===== config.mk =====
export PLATFORM = asap7
export DESIGN_NAME = lector_contadores
export DESIGN_NICKNAME = d
export VERILOG_FILES = /design/src/rtl/lector_pkg.sv /design/src/rtl/timeout_cnt.sv /design/src/rtl/lector_contadores.sv
export SDC_FILE = /design/constraint.sdc
export NUM_CORES = 1
export LEC_CHECK = 0
export ABC_AREA = 1
export BUFFER_PORTS_ARGS = -buffer_cell BUFx2_ASAP7_75t_R
export CORE_MARGIN = 1
export CORE_UTILIZATION = 45
export CORNER = WC
export CTS_BUF_LIST = BUFx4_ASAP7_75t_R BUFx8_ASAP7_75t_R
export CTS_CLUSTER_SIZE = 14
export DETAILED_ROUTE_END_ITERATION = 16
export PLACE_DENSITY_LB_ADDON = 0.3
export SLEW_MARGIN = 10
export SYNTH_ARGS = -nofsm -noshare
export SYNTH_HDL_FRONTEND = slang
export SYNTH_SLANG_ARGS = --single-unit

===== constraint.sdc =====
# times in ps, capacitances in fF
create_clock -name CLK -period 485 [get_ports CLK]
set_input_delay 24.25 -clock CLK [delete_from_list [all_inputs] [get_ports CLK]]
set_output_delay 24.25 -clock CLK [all_outputs]
set_load 2 [all_outputs]

===== src/rtl/lector_pkg.sv =====
// Shared definitions for the counter read sequencer.
// State encoding and default sizes shared with the counter block.
package lector_pkg;

  localparam int NUM_CNT_D = 5;
  localparam int DATA_W_D  = 5;
  localparam int IDX_W_D   = 3;
  localparam int TIMEOUT_D = 8;

  typedef enum logic [1:0] {
    IDLE    = 2'd0,
    SETTLE  = 2'd1,
    CAPTURE = 2'd2,
    DONE    = 2'd3
  } state_t;

endpackage


===== src/rtl/timeout_cnt.sv =====
// Per-index watchdog: down-counter with load/enable/expired.
// It stops at zero, so expired stays high until the next load.
module timeout_cnt #(
  parameter int W = 4
) (
  input  logic         CLK,
  input  logic         reset,
  input  logic         load,
  input  logic [W-1:0] load_val,
  input  logic         en,
  output logic         expired
);

  logic [W-1:0] cnt;

  // Load on entry to a new index, count down while waiting.
  always_ff @(posedge CLK or negedge reset) begin
    if (!reset) begin
      cnt <= '0;
    end else if (load) begin
      cnt <= load_val;
    end else if (en && (cnt != '0)) begin
      cnt <= cnt - 1'b1;
    end
  end

  assign expired = (cnt == '0);

endmodule


===== src/rtl/lector_contadores.sv =====
// Read sequencer: sweeps counter idx 0..NUM_CNT-1 into a bank.
// Each index gets one settle cycle, then waits for valid or timeout.
module lector_contadores
  import lector_pkg::*;
#(
  parameter int NUM_CNT = NUM_CNT_D,
  parameter int DATA_W  = DATA_W_D,
  parameter int IDX_W   = IDX_W_D,
  parameter int TIMEOUT = TIMEOUT_D
) (
  input  logic                      CLK,
  input  logic                      reset,
  input  logic                      start,
  output logic                      req,
  output logic [IDX_W-1:0]          idx,
  input  logic [DATA_W-1:0]         data,
  input  logic                      valid,
  output logic [NUM_CNT*DATA_W-1:0] cnt_out,
  output logic [NUM_CNT-1:0]        err_mask,
  output logic                      busy,
  output logic                      done
);

  localparam int TW = $clog2(TIMEOUT + 1);
  localparam logic [TW-1:0] TLOAD = TW'(TIMEOUT - 1);
  localparam logic [IDX_W-1:0] LAST = IDX_W'(NUM_CNT - 1);

  state_t state;
  logic   t_load;
  logic   t_en;
  logic   t_exp;

  assign t_load = (state == SETTLE);
  assign t_en   = (state == CAPTURE);

  timeout_cnt #(
    .W(TW)
  ) u_tmo (
    .CLK     (CLK),
    .reset   (reset),
    .load    (t_load),
    .load_val(TLOAD),
    .en      (t_en),
    .expired (t_exp)
  );

  // Sweep FSM with registered handshake and result outputs.
  always_ff @(posedge CLK or negedge reset) begin
    if (!reset) begin
      state    <= IDLE;
      req      <= 1'b0;
      idx      <= '0;
      busy     <= 1'b0;
      done     <= 1'b0;
      cnt_out  <= '0;
      err_mask <= '0;
    end else begin
      done <= 1'b0;
      unique case (state)
        IDLE: begin
          if (start) begin
            cnt_out  <= '0;
            err_mask <= '0;
            idx      <= '0;
            req      <= 1'b1;
            busy     <= 1'b1;
            state    <= SETTLE;
          end
        end
        SETTLE: begin
          state <= CAPTURE;
        end
        CAPTURE: begin
          if (valid || t_exp) begin
            if (valid) begin
              cnt_out[int'(idx)*DATA_W +: DATA_W] <= data;
            end else begin
              err_mask[idx] <= 1'b1;
            end
            if (idx == LAST) begin
              idx   <= '0;
              req   <= 1'b0;
              busy  <= 1'b0;
              done  <= 1'b1;
              state <= DONE;
            end else begin
              idx   <= idx + 1'b1;
              state <= SETTLE;
            end
          end
        end
        DONE: begin
          state <= IDLE;
        end
        default: begin
          state <= IDLE;
        end
      endcase
    end
  end

endmodule


# Yosys cells after proc, flatten, opt, wreduce, memory -nomap -nowiden
# Index checks and enable logic that the tools add are counted.
# word_totals
regBits,41
mem_count,0
elab_cells,66
ramBits,0
latchBits,0
out_inout_bits,36
inputBits,9
romBits,0
# op_classes
div_mod_pow,0
mux,28
eq_ne,9
reduce_logical,13
magnitude_cmp,2
mul,1
add_sub_neg,3
shift,2
bitwise,1
# ops
op,n
25-bit two-way mux,3
25-bit case mux with 2 select lines,1
6-bit negation with 33-bit output,1
5-bit by 33-bit variable shift with 25-bit output (first input constant),1
5-bit by 33-bit variable part select with 25-bit output,1
25-bit bitwise mux,1
5-bit two-way mux,3
4-bit AND reduction,3
2-bit inequality test (second input constant),5
5-bit case mux with 2 select lines,1
3-bit two-way mux,3
4-bit two-way mux,2
2-bit case mux with 4 select lines,1
1-bit two-way mux,7
3-bit by 3-bit multiplier with 6-bit output (second input constant),1
2-bit two-way mux,3
3-bit case mux with 2 select lines,1
5-bit OR,1
2-bit equality test (second input constant),2
4-bit zero test,1
3-bit by 4-bit < comparator with 1-bit output (second input constant),1
2-bit nonzero test,2
4-bit nonzero test,1
4-bit by 1-bit subtractor with 4-bit output (second input constant),1
11 further kinds,12

# Depth between registers and ports, before layout
# Gate-level depths: netlist of the first run.
# depth
ltp_word,8
depth_mapped,6
depth_no_buf,6

# By module
# From an unflattened synthesis of the first run, not the netlist that was laid out.
# unflattened
cells_unflattened,260
hier_area_um2,37.850
# modules_own_cells
module,instances,seq_area_each_um2,cells_each,area_each_um2
lector_contadores,1,14.026,226,33.272
timeout_cnt,1,1.516,34,4.578

# Worst setup path before layout of the first run
# OpenSTA, ideal clock, no wires.
# synth_path
path_kind,register to register
startpoint,register state[1]
endpoint,register cnt_out[22]
path_slack_ps,124.3
setup_ps,40.7
arrival_time_ps,320.1
required_ps,444.3
path_stages_with_launch,6
synth_period_minus_slack_ps,360.7
path_buffers,1
cell_sequence,DFFASRHQNx1 NOR2x2 BUFx12f AND3x1 INVx1 OAI22x1
# synth_between
elab_chain_cells,3
word_cells_on_any_way,8
classes_between,eq/ne: 4; mux: 1; reduce/logical: 3
# synth_lines
item,line,text
start: declaration,lector_contadores.sv:28,state_t state;
start signal: assignment,lector_contadores.sv:50,state <= IDLE;
start signal: assignment,lector_contadores.sv:67,state <= SETTLE;
start signal: assignment,lector_contadores.sv:71,state <= CAPTURE;
2-bit equality test or 2-bit zero test (tied branches),lector_contadores.sv:59,unique case (state)
2-bit inequality test (no line) or 2-bit nonzero test (tied branches),--,
4-bit AND reduction (no line),--,
end signal: indexed assignment,lector_contadores.sv:76,cnt_out[int'(idx)*DATA_W +: DATA_W] <= data;
end: declaration,lector_contadores.sv:18,"output logic [NUM_CNT*DATA_W-1:0] cnt_out,"
# Parallel ways exist; a longest one is shown, timed or not.
# A chain may end at the register's enable or synchronous reset.

# Worst setup path in the final report of the first run
# Ends and elaborated chain as after synthesis.

==> out/metrics.yaml, run 1 <==
cells_and_area:
  regArea_um2: 15.5
  nets: 330
  diodes: 0
  num-fill-cells: 393
  drive_above_1_share_pct: 22.7
  area.growth.synth_to_final_pct: 22.5
  fin_util_pct: 57.9
  mostFrequentLayoutCells: "INVx1 (52), BUFx2 (52), DFFASRHQNx1 (41), TIEHIx1 (41), OAI21x1 (39)"
  multiInputGateArea_um2: 12.9
timing:
  rsz0062_at_grt: "false"
  final.min_clock_period_ps: 420
  fin_tns_setup_ps: 0
  max_freq_mhz: 2380
  finalSetupViolCount: 0
  finClkSkew_ps: 5.09
  finalHoldViolCount: 0
  min_period_over_period_pct: 86.6
  relSlewSlack_pct: 42.9
  worstMarginPinSlew_ps: 183
  slew_viol_final: 0
worst_setup_path:
  cp_max_fo: 16
  worst_setup_path_end_kind: "flip-flop"
  cp_cell_sequence: "NOR2x2 -> OAI21x1 -> INVx1 -> NOR2x1 -> OAI22x1"
  crit_start: "state[1]$_DFFE_PN0P_"
  reg2reg_from: "state[1]$_DFFE_PN0P_"
  critPathRequiredTime_ps: 532
  crit_path_max_incr_delay_ps: 136
  arrival_ps: 468
  cp_slowest_cell: "DFFASRHQNx1"
  path_delay_family: "flip-flops"
  crit_buf_inv: 1
  crit_type: "reg2reg"
  start_kind: "flip-flop"
floorplanning:
  chipHeight_um: 10.4
  core-area_um2: 67.8
  die_area_um2: 109
  rows: 30
  ios: 45
  start_util_pct: 47.3
  die_x_um: 10.4
yosys:
  synth.distinct_cells: 25
  avgSynthCellArea_um2: 0.139
  synth-simple-area-share_pct: 16.0
  synth_top_area_share_pct: 48.5
  synth_comb_area_leader: "compound AO/OA/AOI/OAI gates"
  yosys_warnings: 1
  synth_xor_area_share_pct: 1.00
  synth_seq_area_share_pct: 48.5
  ys_ff_latch: 41
  synthAdderAreaFrac_pct: 0
  synthCells: 231
  synthTopCellsByArea: "DFFASRHQNx1 (48%), OAI21x1 (14%), NAND2x1 (9.3%)"
  synth_top_area_cell: "DFFASRHQNx1"
  syn-cell-area_um2: 32.1
  synth_compound_area_share_pct: 23.2
power_and_ir_drop:
  p_sw_share_pct: 48.6
  pwr-share-comb_pct: 51.1
  internal_power_mw: 0.151
  clkPwrFrac_pct: 16.2
  power.switching_mw: 0.143
  p_seq_share_pct: 32.8
  leakagePower_nw: 410
  power_density_nw_per_um2: 7480
  peakVddDrop_mv: 2.17
routing:
  drt_first_pass_iters: 3
  drtIter0Drc: 17
  routedWlPerCell_um: 1.52
  via_per_inst: 5.53
  route.detailed.drc: 0
  dr_total_vias: 2114
  ant_nets: 0
  totalWireLength_um: 581
placed_design:
  gp_congestion: 0.530
  dp_hpwl_um: 468
  port_buffers: 44
clock_tree:
  clockBufferDepth: 2
  clk_pin_slew_ps: 36
  clock-sinks: 41
  clk_latency_ps: 81
  cts_made_buffers: 5
  h-tree-depth: 2
  cts_tree: "done"
  postCtsSetupBuffers: 0
  cts_resized: 0
  ctsHoldBuffers: 5
  clock-root-buffer: "BUFx4"
run_status:
  outcome: "finished clean"
min_path:
  hp-class: "in2reg"
  hold_start: "data[3]"
grt:
  grt_max_degree: 27
  grtUsageTotal_pct: 6.91
  gr-total-overflow: 0
  grt_first_pass_wirelength_um: 957
  grt_pass1_vias: 2007
run:
  maxCapViolCount: 0
-- per-stage QoR --
| step | instances | setup slack, ps | hold slack (ps) | instance area (um2) | power (mW) |
|---|---|---|---|---|---|
| 2_1_floorplan | 271 | 124 | -4.00 | 33.8 | 0.223 |
| 3_3_place_gp | 369 | 79.6 | 66.8 | 38.1 | 0.246 |
| 3_5_place_dp | 369 | 71.2 | 67.8 | 38.1 | 0.249 |
| 4_1_cts | 382 | 67.5 | 16.1 | 39.3 | 0.296 |
| 5_1_grt | 382 | 54.1 | 16.0 | 39.3 | 0.308 |
| 6_report | 382 | 64.8 | 15.4 | 39.3 | 0.294 |
-- worst paths after layout --
kind / slack [ps] / endpoint / cells past startpoint
worst max-delay path: 65 / cnt_out[22]$_DFFE_PN0P_ / 5
worst min-delay path: 15 / cnt_out[23]$_DFFE_PN0P_ / 4
worst max register to register: 65 / cnt_out[22]$_DFFE_PN0P_ / 5
worst min register to register: 81 / cnt_out[8]$_DFFE_PN0P_ / 1
max in group asynchronous: 392 / err_mask[1]$_DFFE_PN0P_ / 4
min in group asynchronous: 17 / cnt_out[7]$_DFFE_PN0P_ / 4
-- logic make-up after synthesis --
kind of cell	Yosys count
buf+inv	67
compound gates	65
simple gates	55
flops	41
xor+xnor	2
other cells	1
-- layer usage --
| metal | up-vias | wire [um] | GRT usage (%) |
|---|---|---|---|
| M7 | - | 0 | 0 |
| M6 | 0 | 0 | 0 |
| M5 | 0 | 21 | 2.33 |
| M4 | 25 | 49 | 2.31 |
| M3 | 109 | 287 | 13.3 |
| M2 | 1133 | 223 | 15.9 |
| M1 | 847 | - | - |
-- sequential cells by signal, summed over array words and instances (netlist names) --
name and count:
cnt_out 25, done 1, err_mask 5, state 2, u_tmo.cnt 4, idx 3
busy 1
-- layout make-up --
type | instances | area share, %
clock buffer | 6 | 1.74
clock inverter | 2 | 0.408
inverter | 58 | 6.79
multi-input combinational | 122 | 32.8
sequential | 41 | 39.6
tap | 60 | 4.45
tie | 41 | 4.57
timing repair buffer | 52 | 9.65
-- power by group through the flow --
stage / registers (mW) / clock network, mW / logic (mW)
floorplan: 0.0962 / 0 / 0.127
global placement: 0.0977 / 0 / 0.149
detailed placement: 0.0984 / 0 / 0.150
CTS: 0.0967 / 0.0484 / 0.151
global route: 0.0980 / 0.0509 / 0.159
finish: 0.0963 / 0.0475 / 0.150
-- worst min-delay path: cells and delay by family --
| family | cells | cell delay (ps) |
|---|---|---|
| buf+inv | 2 | 44 |
| compound gates | 1 | 14 |
| simple gates | 1 | 39 |
-- cells in the mapped netlist --
master,n
INVx1,52
DFFASRHQNx1,41
OAI21x1,39
NAND2x1,34
AO21x1,10
AOI21x1,10
AND3x1,9
OAI22x1,5
BUFx2,4
INVx2,4
NOR2x1,4
BUFx3,3
NOR2x2,2
OR3x1,2
XOR2x2,2
AND2x2,1
BUFx12f,1
BUFx5,1
INVx3,1
INVx4,1
NAND2x2,1
NAND3x1,1
NOR3x1,1
OA211x2,1
TIEHIx1,1
Note: power is estimated with default switching activity, not from simulation.
==> run 2, diff against run 1 <==
==> constraint.sdc (replaced) <==
# times in ps, capacitances in fF
create_clock -name CLK -period 375 [get_ports CLK]
set_input_delay 18.75 -clock CLK [delete_from_list [all_inputs] [get_ports CLK]]
set_output_delay 18.75 -clock CLK [all_outputs]
set_load 2 [all_outputs]
==> run 2 against run 1 <==
Against the previous run: sequential share of layout area down 0.71 points; clock-buffer cell count up 1; global-route usage about the same; via count up 3.8%; design area up 1.8%; core utilization up 1.1 points.
==> out/metrics.yaml, run 2 (synthesis results as in run 1) <==
run_status:
  outcome: "finished clean"
cells_and_area:
  area.growth.synth_to_final_pct: 24.7
  diodes: 0  # unchanged
  regArea_um2: 15.5  # unchanged
  largest_reg_flops: 25  # unchanged
  top_regs: "cnt_out (25), err_mask (5), u_tmo.cnt (4)"
  stdcell_area_um2: 40.0  # +1.8%
  nets: 339  # +2.7%
  num-fill-cells: 406  # +3.3%
  mostFrequentLayoutCells: "BUFx2 (60), INVx1 (52), DFFASRHQNx1 (41), TIEHIx1 (41), OAI21x1 (39)"
  largest_register: "cnt_out"
  multiInputGateArea_um2: 12.9  # unchanged
  final_common_cell: "BUFx2"
  final_cells: 391  # +2.4%
  drive_above_1_share_pct: 24.8  # +2.1 points
worst_setup_path:
  crit_path_max_incr_delay_ps: 102  # -34 ps
  cp_slowest_cell: "DFFASRHQNx1"
  crit_start: "state[0]$_DFFE_PN0P_"
  cp_cell_sequence: "INVx3 -> NOR2x2 -> AND3x1 -> INVx1 -> OAI22x1"
  worst_setup_path_end_kind: "flip-flop"
  start_kind: "flip-flop"
  reg2reg_from: "state[0]$_DFFE_PN0P_"
  arrival_ps: 411  # -56 ps
  setup.reg_to_reg.worst_slack_ps: 11  # -54 ps
  critPathRequiredTime_ps: 422  # -110 ps
  crit_type: "reg2reg"
  cp_max_fo: 12  # -4
routing:
  route.detailed.drc: 0  # unchanged
  totalWireLength_um: 584  # +0.52%
  drt_first_pass_iters: 2  # -1
  drtIter0Drc: 27  # +10
  routedWlPerCell_um: 1.49  # -1.8%
  dr_total_vias: 2194  # +3.8%
  ant_nets: 0  # unchanged
  via_per_inst: 5.61  # +1.4%
clock_tree:
  clock-sinks: 41  # unchanged
  h-tree-depth: 2  # unchanged
  clockBufferDepth: 2  # unchanged
  clk_latency_ps: 81  # about the same
  cts_tree: "done"
  clock-root-buffer: "BUFx4"
  postCtsSetupBuffers: 0  # unchanged
  clk_pin_slew_ps: 35  # -2 ps
  ctsHoldBuffers: 5  # unchanged
  cts_made_buffers: 5  # unchanged
  cts_resized: 0  # unchanged
timing:
  max_freq_mhz: 2750  # +15%
  min_period_over_period_pct: 97.1  # +11 points
  finalSetupViolCount: 0  # unchanged
  fin_tns_setup_ps: 0  # unchanged
  finalHoldViolCount: 0  # unchanged
  relSlewSlack_pct: 45.4  # +2.5 points
  worstMarginPinSlew_ps: 175  # -7.84 ps
  slew_viol_final: 0  # unchanged
  rsz0062_at_grt: "false"
  final.min_clock_period_ps: 364  # -55.9 ps
  finClkSkew_ps: 4.92  # -0.167 ps
power_and_ir_drop:
  power.switching_mw: 0.186  # +30%
  p_seq_share_pct: 31.5  # -1.3 points
  peakVddDrop_mv: 2.56  # +18%
  power_density_nw_per_um2: 9770  # +31%
  clkPwrFrac_pct: 15.9  # -0.3 points
  p_sw_share_pct: 47.5  # -1.1 points
  p_total_mw: 0.391  # +33%
  internal_power_mw: 0.205  # +36%
  pwr-share-comb_pct: 52.5  # +1.4 points
  leakagePower_nw: 423  # +3.3%
grt:
  grtUsageTotal_pct: 6.93  # +0.022 points
  grt_first_pass_wirelength_um: 957  # unchanged
  grt_max_degree: 27  # unchanged
  gr-total-overflow: 0  # unchanged
  grt_pass1_vias: 2029  # +1.1%
placed_design:
  place_inst: 378  # +2.4%
  gp_congestion: 0.505  # -4.6%
  dp_hpwl_um: 474  # +1.2%
  port_buffers: 44  # unchanged
  placed_cell_area_um2: 38.8  # +1.8%
floorplanning:
  start_util_pct: 47.3  # unchanged
  rows: 30  # unchanged
  ios: 45  # unchanged
  die_area_um2: 109  # unchanged
  chipHeight_um: 10.4  # unchanged
  die_x_um: 10.4  # unchanged
  core-area_um2: 67.8  # unchanged
min_path:
  hp-class: "in2async"
run:
  maxCapViolCount: 0  # unchanged
run 2: cell count changes in the layout (fill, tap and decap cells not counted), sizes merged:
| cell | before | now |
|---|---|---|
| BUF | 58 | 68 |
| INV | 60 | 59 |
run 2: critical path: cells and delay by family, from the launching register on:
kind                   cells  cell delay (ps)
AND/OR/NAND/NOR            2              142
AO/OA/AOI/OAI              1               24
flip-flops                 1              102
buffers and inverters      2               60
run 2: per-stage QoR:
step           utilization, %  setup slack, ps  hold WS (ps)
3_5_place_dp             57.2             15.5          60.4
3_3_place_gp             57.2             17.2          59.2
5_1_grt                  59.0            0.721          3.75
6_report                 59.0             10.7          5.07
2_1_floorplan               -             14.3         -9.50
4_1_cts                  59.0             10.6          4.88
run 2: metal layers:
metal	vias up	routed length [um]	track usage, %
M5	0	20	2.56
M2	1180	221	15.6
M3	122	284	13.7
M7	-	0	0
M1	865	-	-
M4	27	58	2.20
M6	0	0	0
run 2: final timing paths:
path / cells after the start / end
worst max-delay path: 5 / cnt_out[21]$_DFFE_PN0P_
worst min-delay path: 4 / cnt_out[21]$_DFFE_PN0P_
worst max register to register: 5 / cnt_out[21]$_DFFE_PN0P_
worst min register to register: 1 / cnt_out[11]$_DFFE_PN0P_
max in group asynchronous: 4 / cnt_out[6]$_DFFE_PN0P_
min in group CLK: 4 / cnt_out[20]$_DFFE_PN0P_
run 2: layout make-up:
type	instances	share of cell area (%)
tie cells	41	4.48
clock inverters	1	0.182
well taps	60	4.37
clock buffers	7	1.97
flip-flops and latches	41	38.9
inverters	58	6.67
repair buffers	61	11.2
multi-input cells	122	32.2
run 2: power groups by stage:
stage / registers [mW] / clock network, mW / logic, mW
finish: 0.123 / 0.0623 / 0.205
global route: 0.125 / 0.0668 / 0.216
CTS: 0.123 / 0.0634 / 0.207
detailed placement: 0.125 / 0 / 0.206
global placement: 0.125 / 0 / 0.204
floorplan: 0.124 / 0 / 0.165
==> run 3, diff against run 2 <==
--- a/config.mk
+++ b/config.mk
@@ -13,6 +13,8 @@
 export CTS_BUF_LIST = BUFx4_ASAP7_75t_R BUFx8_ASAP7_75t_R
 export CTS_CLUSTER_SIZE = 14
 export DETAILED_ROUTE_END_ITERATION = 16
+export GPL_ROUTABILITY_DRIVEN = 0
+export HOLD_SLACK_MARGIN = 8.0
 export PLACE_DENSITY_LB_ADDON = 0.3
 export SLEW_MARGIN = 10
 export SYNTH_ARGS = -nofsm -noshare
==> run 3 against run 2 <==
Against the previous run: combinational power about the same; first-iteration DRC count decreased by 3.7%; hold slack improved by 7.6 ps; sequential share of layout area down 0.071 points; clock power barely moved; design area increased by 0.18%; non-clock buffer count increased by 1; critical path type unchanged; largest cell class unchanged.
==> out/metrics.yaml, run 3 (synthesis results as in run 1) <==
timing:
  fin_tns_setup_ps: 0  # unchanged
  min_period_over_period_pct: 96.9  # -0.26 points
  finalHoldViolCount: 0  # unchanged
  final.min_clock_period_ps: 363  # -0.986 ps
  rsz0062_at_grt: "false"
  worstMarginPinSlew_ps: 175  # -0.0110 ps
  max_freq_mhz: 2750  # +0.27%
  relSlewSlack_pct: 45.4  # about the same
  finClkSkew_ps: 4.94  # +0.0171 ps
  finalSetupViolCount: 0  # unchanged
  slew_viol_final: 0  # unchanged
routing:
  drtIter0Drc: 26  # -3.7%
  routedWlPerCell_um: 1.49  # about the same
  dr_total_vias: 2189  # -0.23%
  drt_first_pass_iters: 2  # unchanged
  ant_nets: 0  # unchanged
  via_per_inst: 5.58  # -0.48%
  totalWireLength_um: 586  # +0.34%
  route.detailed.drc: 0  # unchanged
worst_setup_path:
  critPathRequiredTime_ps: 422  # about the same
  arrival_ps: 410  # about the same
  worst_setup_path_end_kind: "flip-flop"
  cp_slowest_cell: "DFFASRHQNx1"
  cp_cell_sequence: "INVx3 -> NOR2x2 -> AND3x1 -> INVx1 -> OAI22x1"
  crit_type: "reg2reg"
  start_kind: "flip-flop"
  crit_path_max_incr_delay_ps: 102  # about the same
  cp_max_fo: 12  # unchanged
grt:
  gr-total-overflow: 0  # unchanged
  grt_max_degree: 27  # unchanged
  grtUsageTotal_pct: 6.93  # unchanged
  grt_pass1_vias: 2029  # unchanged
  grt_first_pass_wirelength_um: 957  # unchanged
floorplanning:
  die_area_um2: 109  # unchanged
  core-area_um2: 67.8  # unchanged
  rows: 30  # unchanged
  die_x_um: 10.4  # unchanged
  chipHeight_um: 10.4  # unchanged
  ios: 45  # unchanged
  start_util_pct: 47.3  # unchanged
clock_tree:
  postCtsSetupBuffers: 0  # unchanged
  cts_tree: "done"
  clock-sinks: 41  # unchanged
  clk_pin_slew_ps: 35  # about the same
  clk_latency_ps: 81  # about the same
  ctsHoldBuffers: 6  # +1
  cts_made_buffers: 5  # unchanged
  cts_resized: 0  # unchanged
  clock-root-buffer: "BUFx4"
  clockBufferDepth: 2  # unchanged
  h-tree-depth: 2  # unchanged
power_and_ir_drop:
  internal_power_mw: 0.205  # about the same
  p_sw_share_pct: 47.5  # about the same
  leakagePower_nw: 424  # +0.22%
  power.switching_mw: 0.186  # about the same
  power_density_nw_per_um2: 9750  # -0.14%
  peakVddDrop_mv: 2.56  # about the same
  pwr-share-comb_pct: 52.5  # about the same
  p_seq_share_pct: 31.5  # about the same
  clkPwrFrac_pct: 16.0  # about the same
placed_design:
  dp_hpwl_um: 474  # unchanged
  port_buffers: 44  # unchanged
cells_and_area:
  largest_reg_flops: 25  # unchanged
  mostFrequentLayoutCells: "BUFx2 (61), INVx1 (52), DFFASRHQNx1 (41), TIEHIx1 (41), OAI21x1 (39)"
  nets: 340  # +0.29%
  fin_util_pct: 59.1  # +0.11 points
  drive_above_1_share_pct: 25.0  # +0.23 points
  diodes: 0  # unchanged
  top_regs: "cnt_out (25), err_mask (5), u_tmo.cnt (4)"
  area.growth.synth_to_final_pct: 24.9
  final_common_cell: "BUFx2"
  largest_register: "cnt_out"
run:
  maxCapViolCount: 0  # unchanged
run_status:
  outcome: "finished clean"
min_path:
  hp-class: "in2reg"
==> run 3: cell type report <==
type / instances / area [um2]
tap: 60 / 1.75
fill: 405 / 27.7
tie: 41 / 1.79
clock inverter: 1 / 0.0729
inverter: 58 / 2.67
sequential: 41 / 15.5
multi-input combinational: 122 / 12.9
clock buffer: 7 / 0.787
timing repair buffer: 62 / 4.56
==> run 3: metal layers <==
layer / vias up / track usage (%) / routed length, um
M1: 867 / - / -
M2: 1182 / 15.6 / 225
M3: 113 / 13.7 / 286
M4: 27 / 2.20 / 54
M5: 0 / 2.56 / 20
M6: 0 / 0 / 0
M7: - / 0 / 0
==> run 3: worst paths after layout <==
path | slack [ps] | from | cells after the start | to
worst max-delay path | 12 | state[0]$_DFFE_PN0P_ | 5 | cnt_out[21]$_DFFE_PN0P_
worst min-delay path | 13 | data[0] | 4 | cnt_out[20]$_DFFE_PN0P_
worst max register to register | 12 | state[0]$_DFFE_PN0P_ | 5 | cnt_out[21]$_DFFE_PN0P_
worst min register to register | 82 | cnt_out[11]$_DFFE_PN0P_ | 1 | cnt_out[11]$_DFFE_PN0P_
max in group asynchronous | 272 | reset | 5 | cnt_out[6]$_DFFE_PN0P_
min in group asynchronous | 27 | reset | 5 | cnt_out[23]$_DFFE_PN0P_
==> run 3: per-stage QoR <==
stage                     instances  hold slack, ps  area (um2)  total power, mW  worst slack, ps
final                           392            12.7        40.1            0.391             11.7
after detailed placement        378            60.4        38.8            0.331             15.5
after global placement          378            59.2        38.8            0.329             17.2
after floorplan                 271           -9.50        33.8            0.289             14.3
after CTS                       392            11.5        40.1            0.394             10.6
after global routing            392            10.6        40.1            0.408            0.721
==> run 3: critical path, delay by kind of cell, from the launching register on <==
| kind | cells | cell delay [ps] |
|---|---|---|
| flip-flops | 1 | 102 |
| AND/OR/NAND/NOR | 2 | 142 |
| buffers and inverters | 2 | 60 |
| AO/OA/AOI/OAI | 1 | 24 |
==> run 3: power groups by stage <==
stage          combinational (mW)  sequential [mW]  clock (mW)
2_1_floorplan               0.165            0.124           0
3_3_place_gp                0.204            0.125           0
3_5_place_dp                0.206            0.125           0
4_1_cts                     0.207            0.123      0.0634
5_1_grt                     0.216            0.125      0.0668
6_report                    0.205            0.123      0.0623
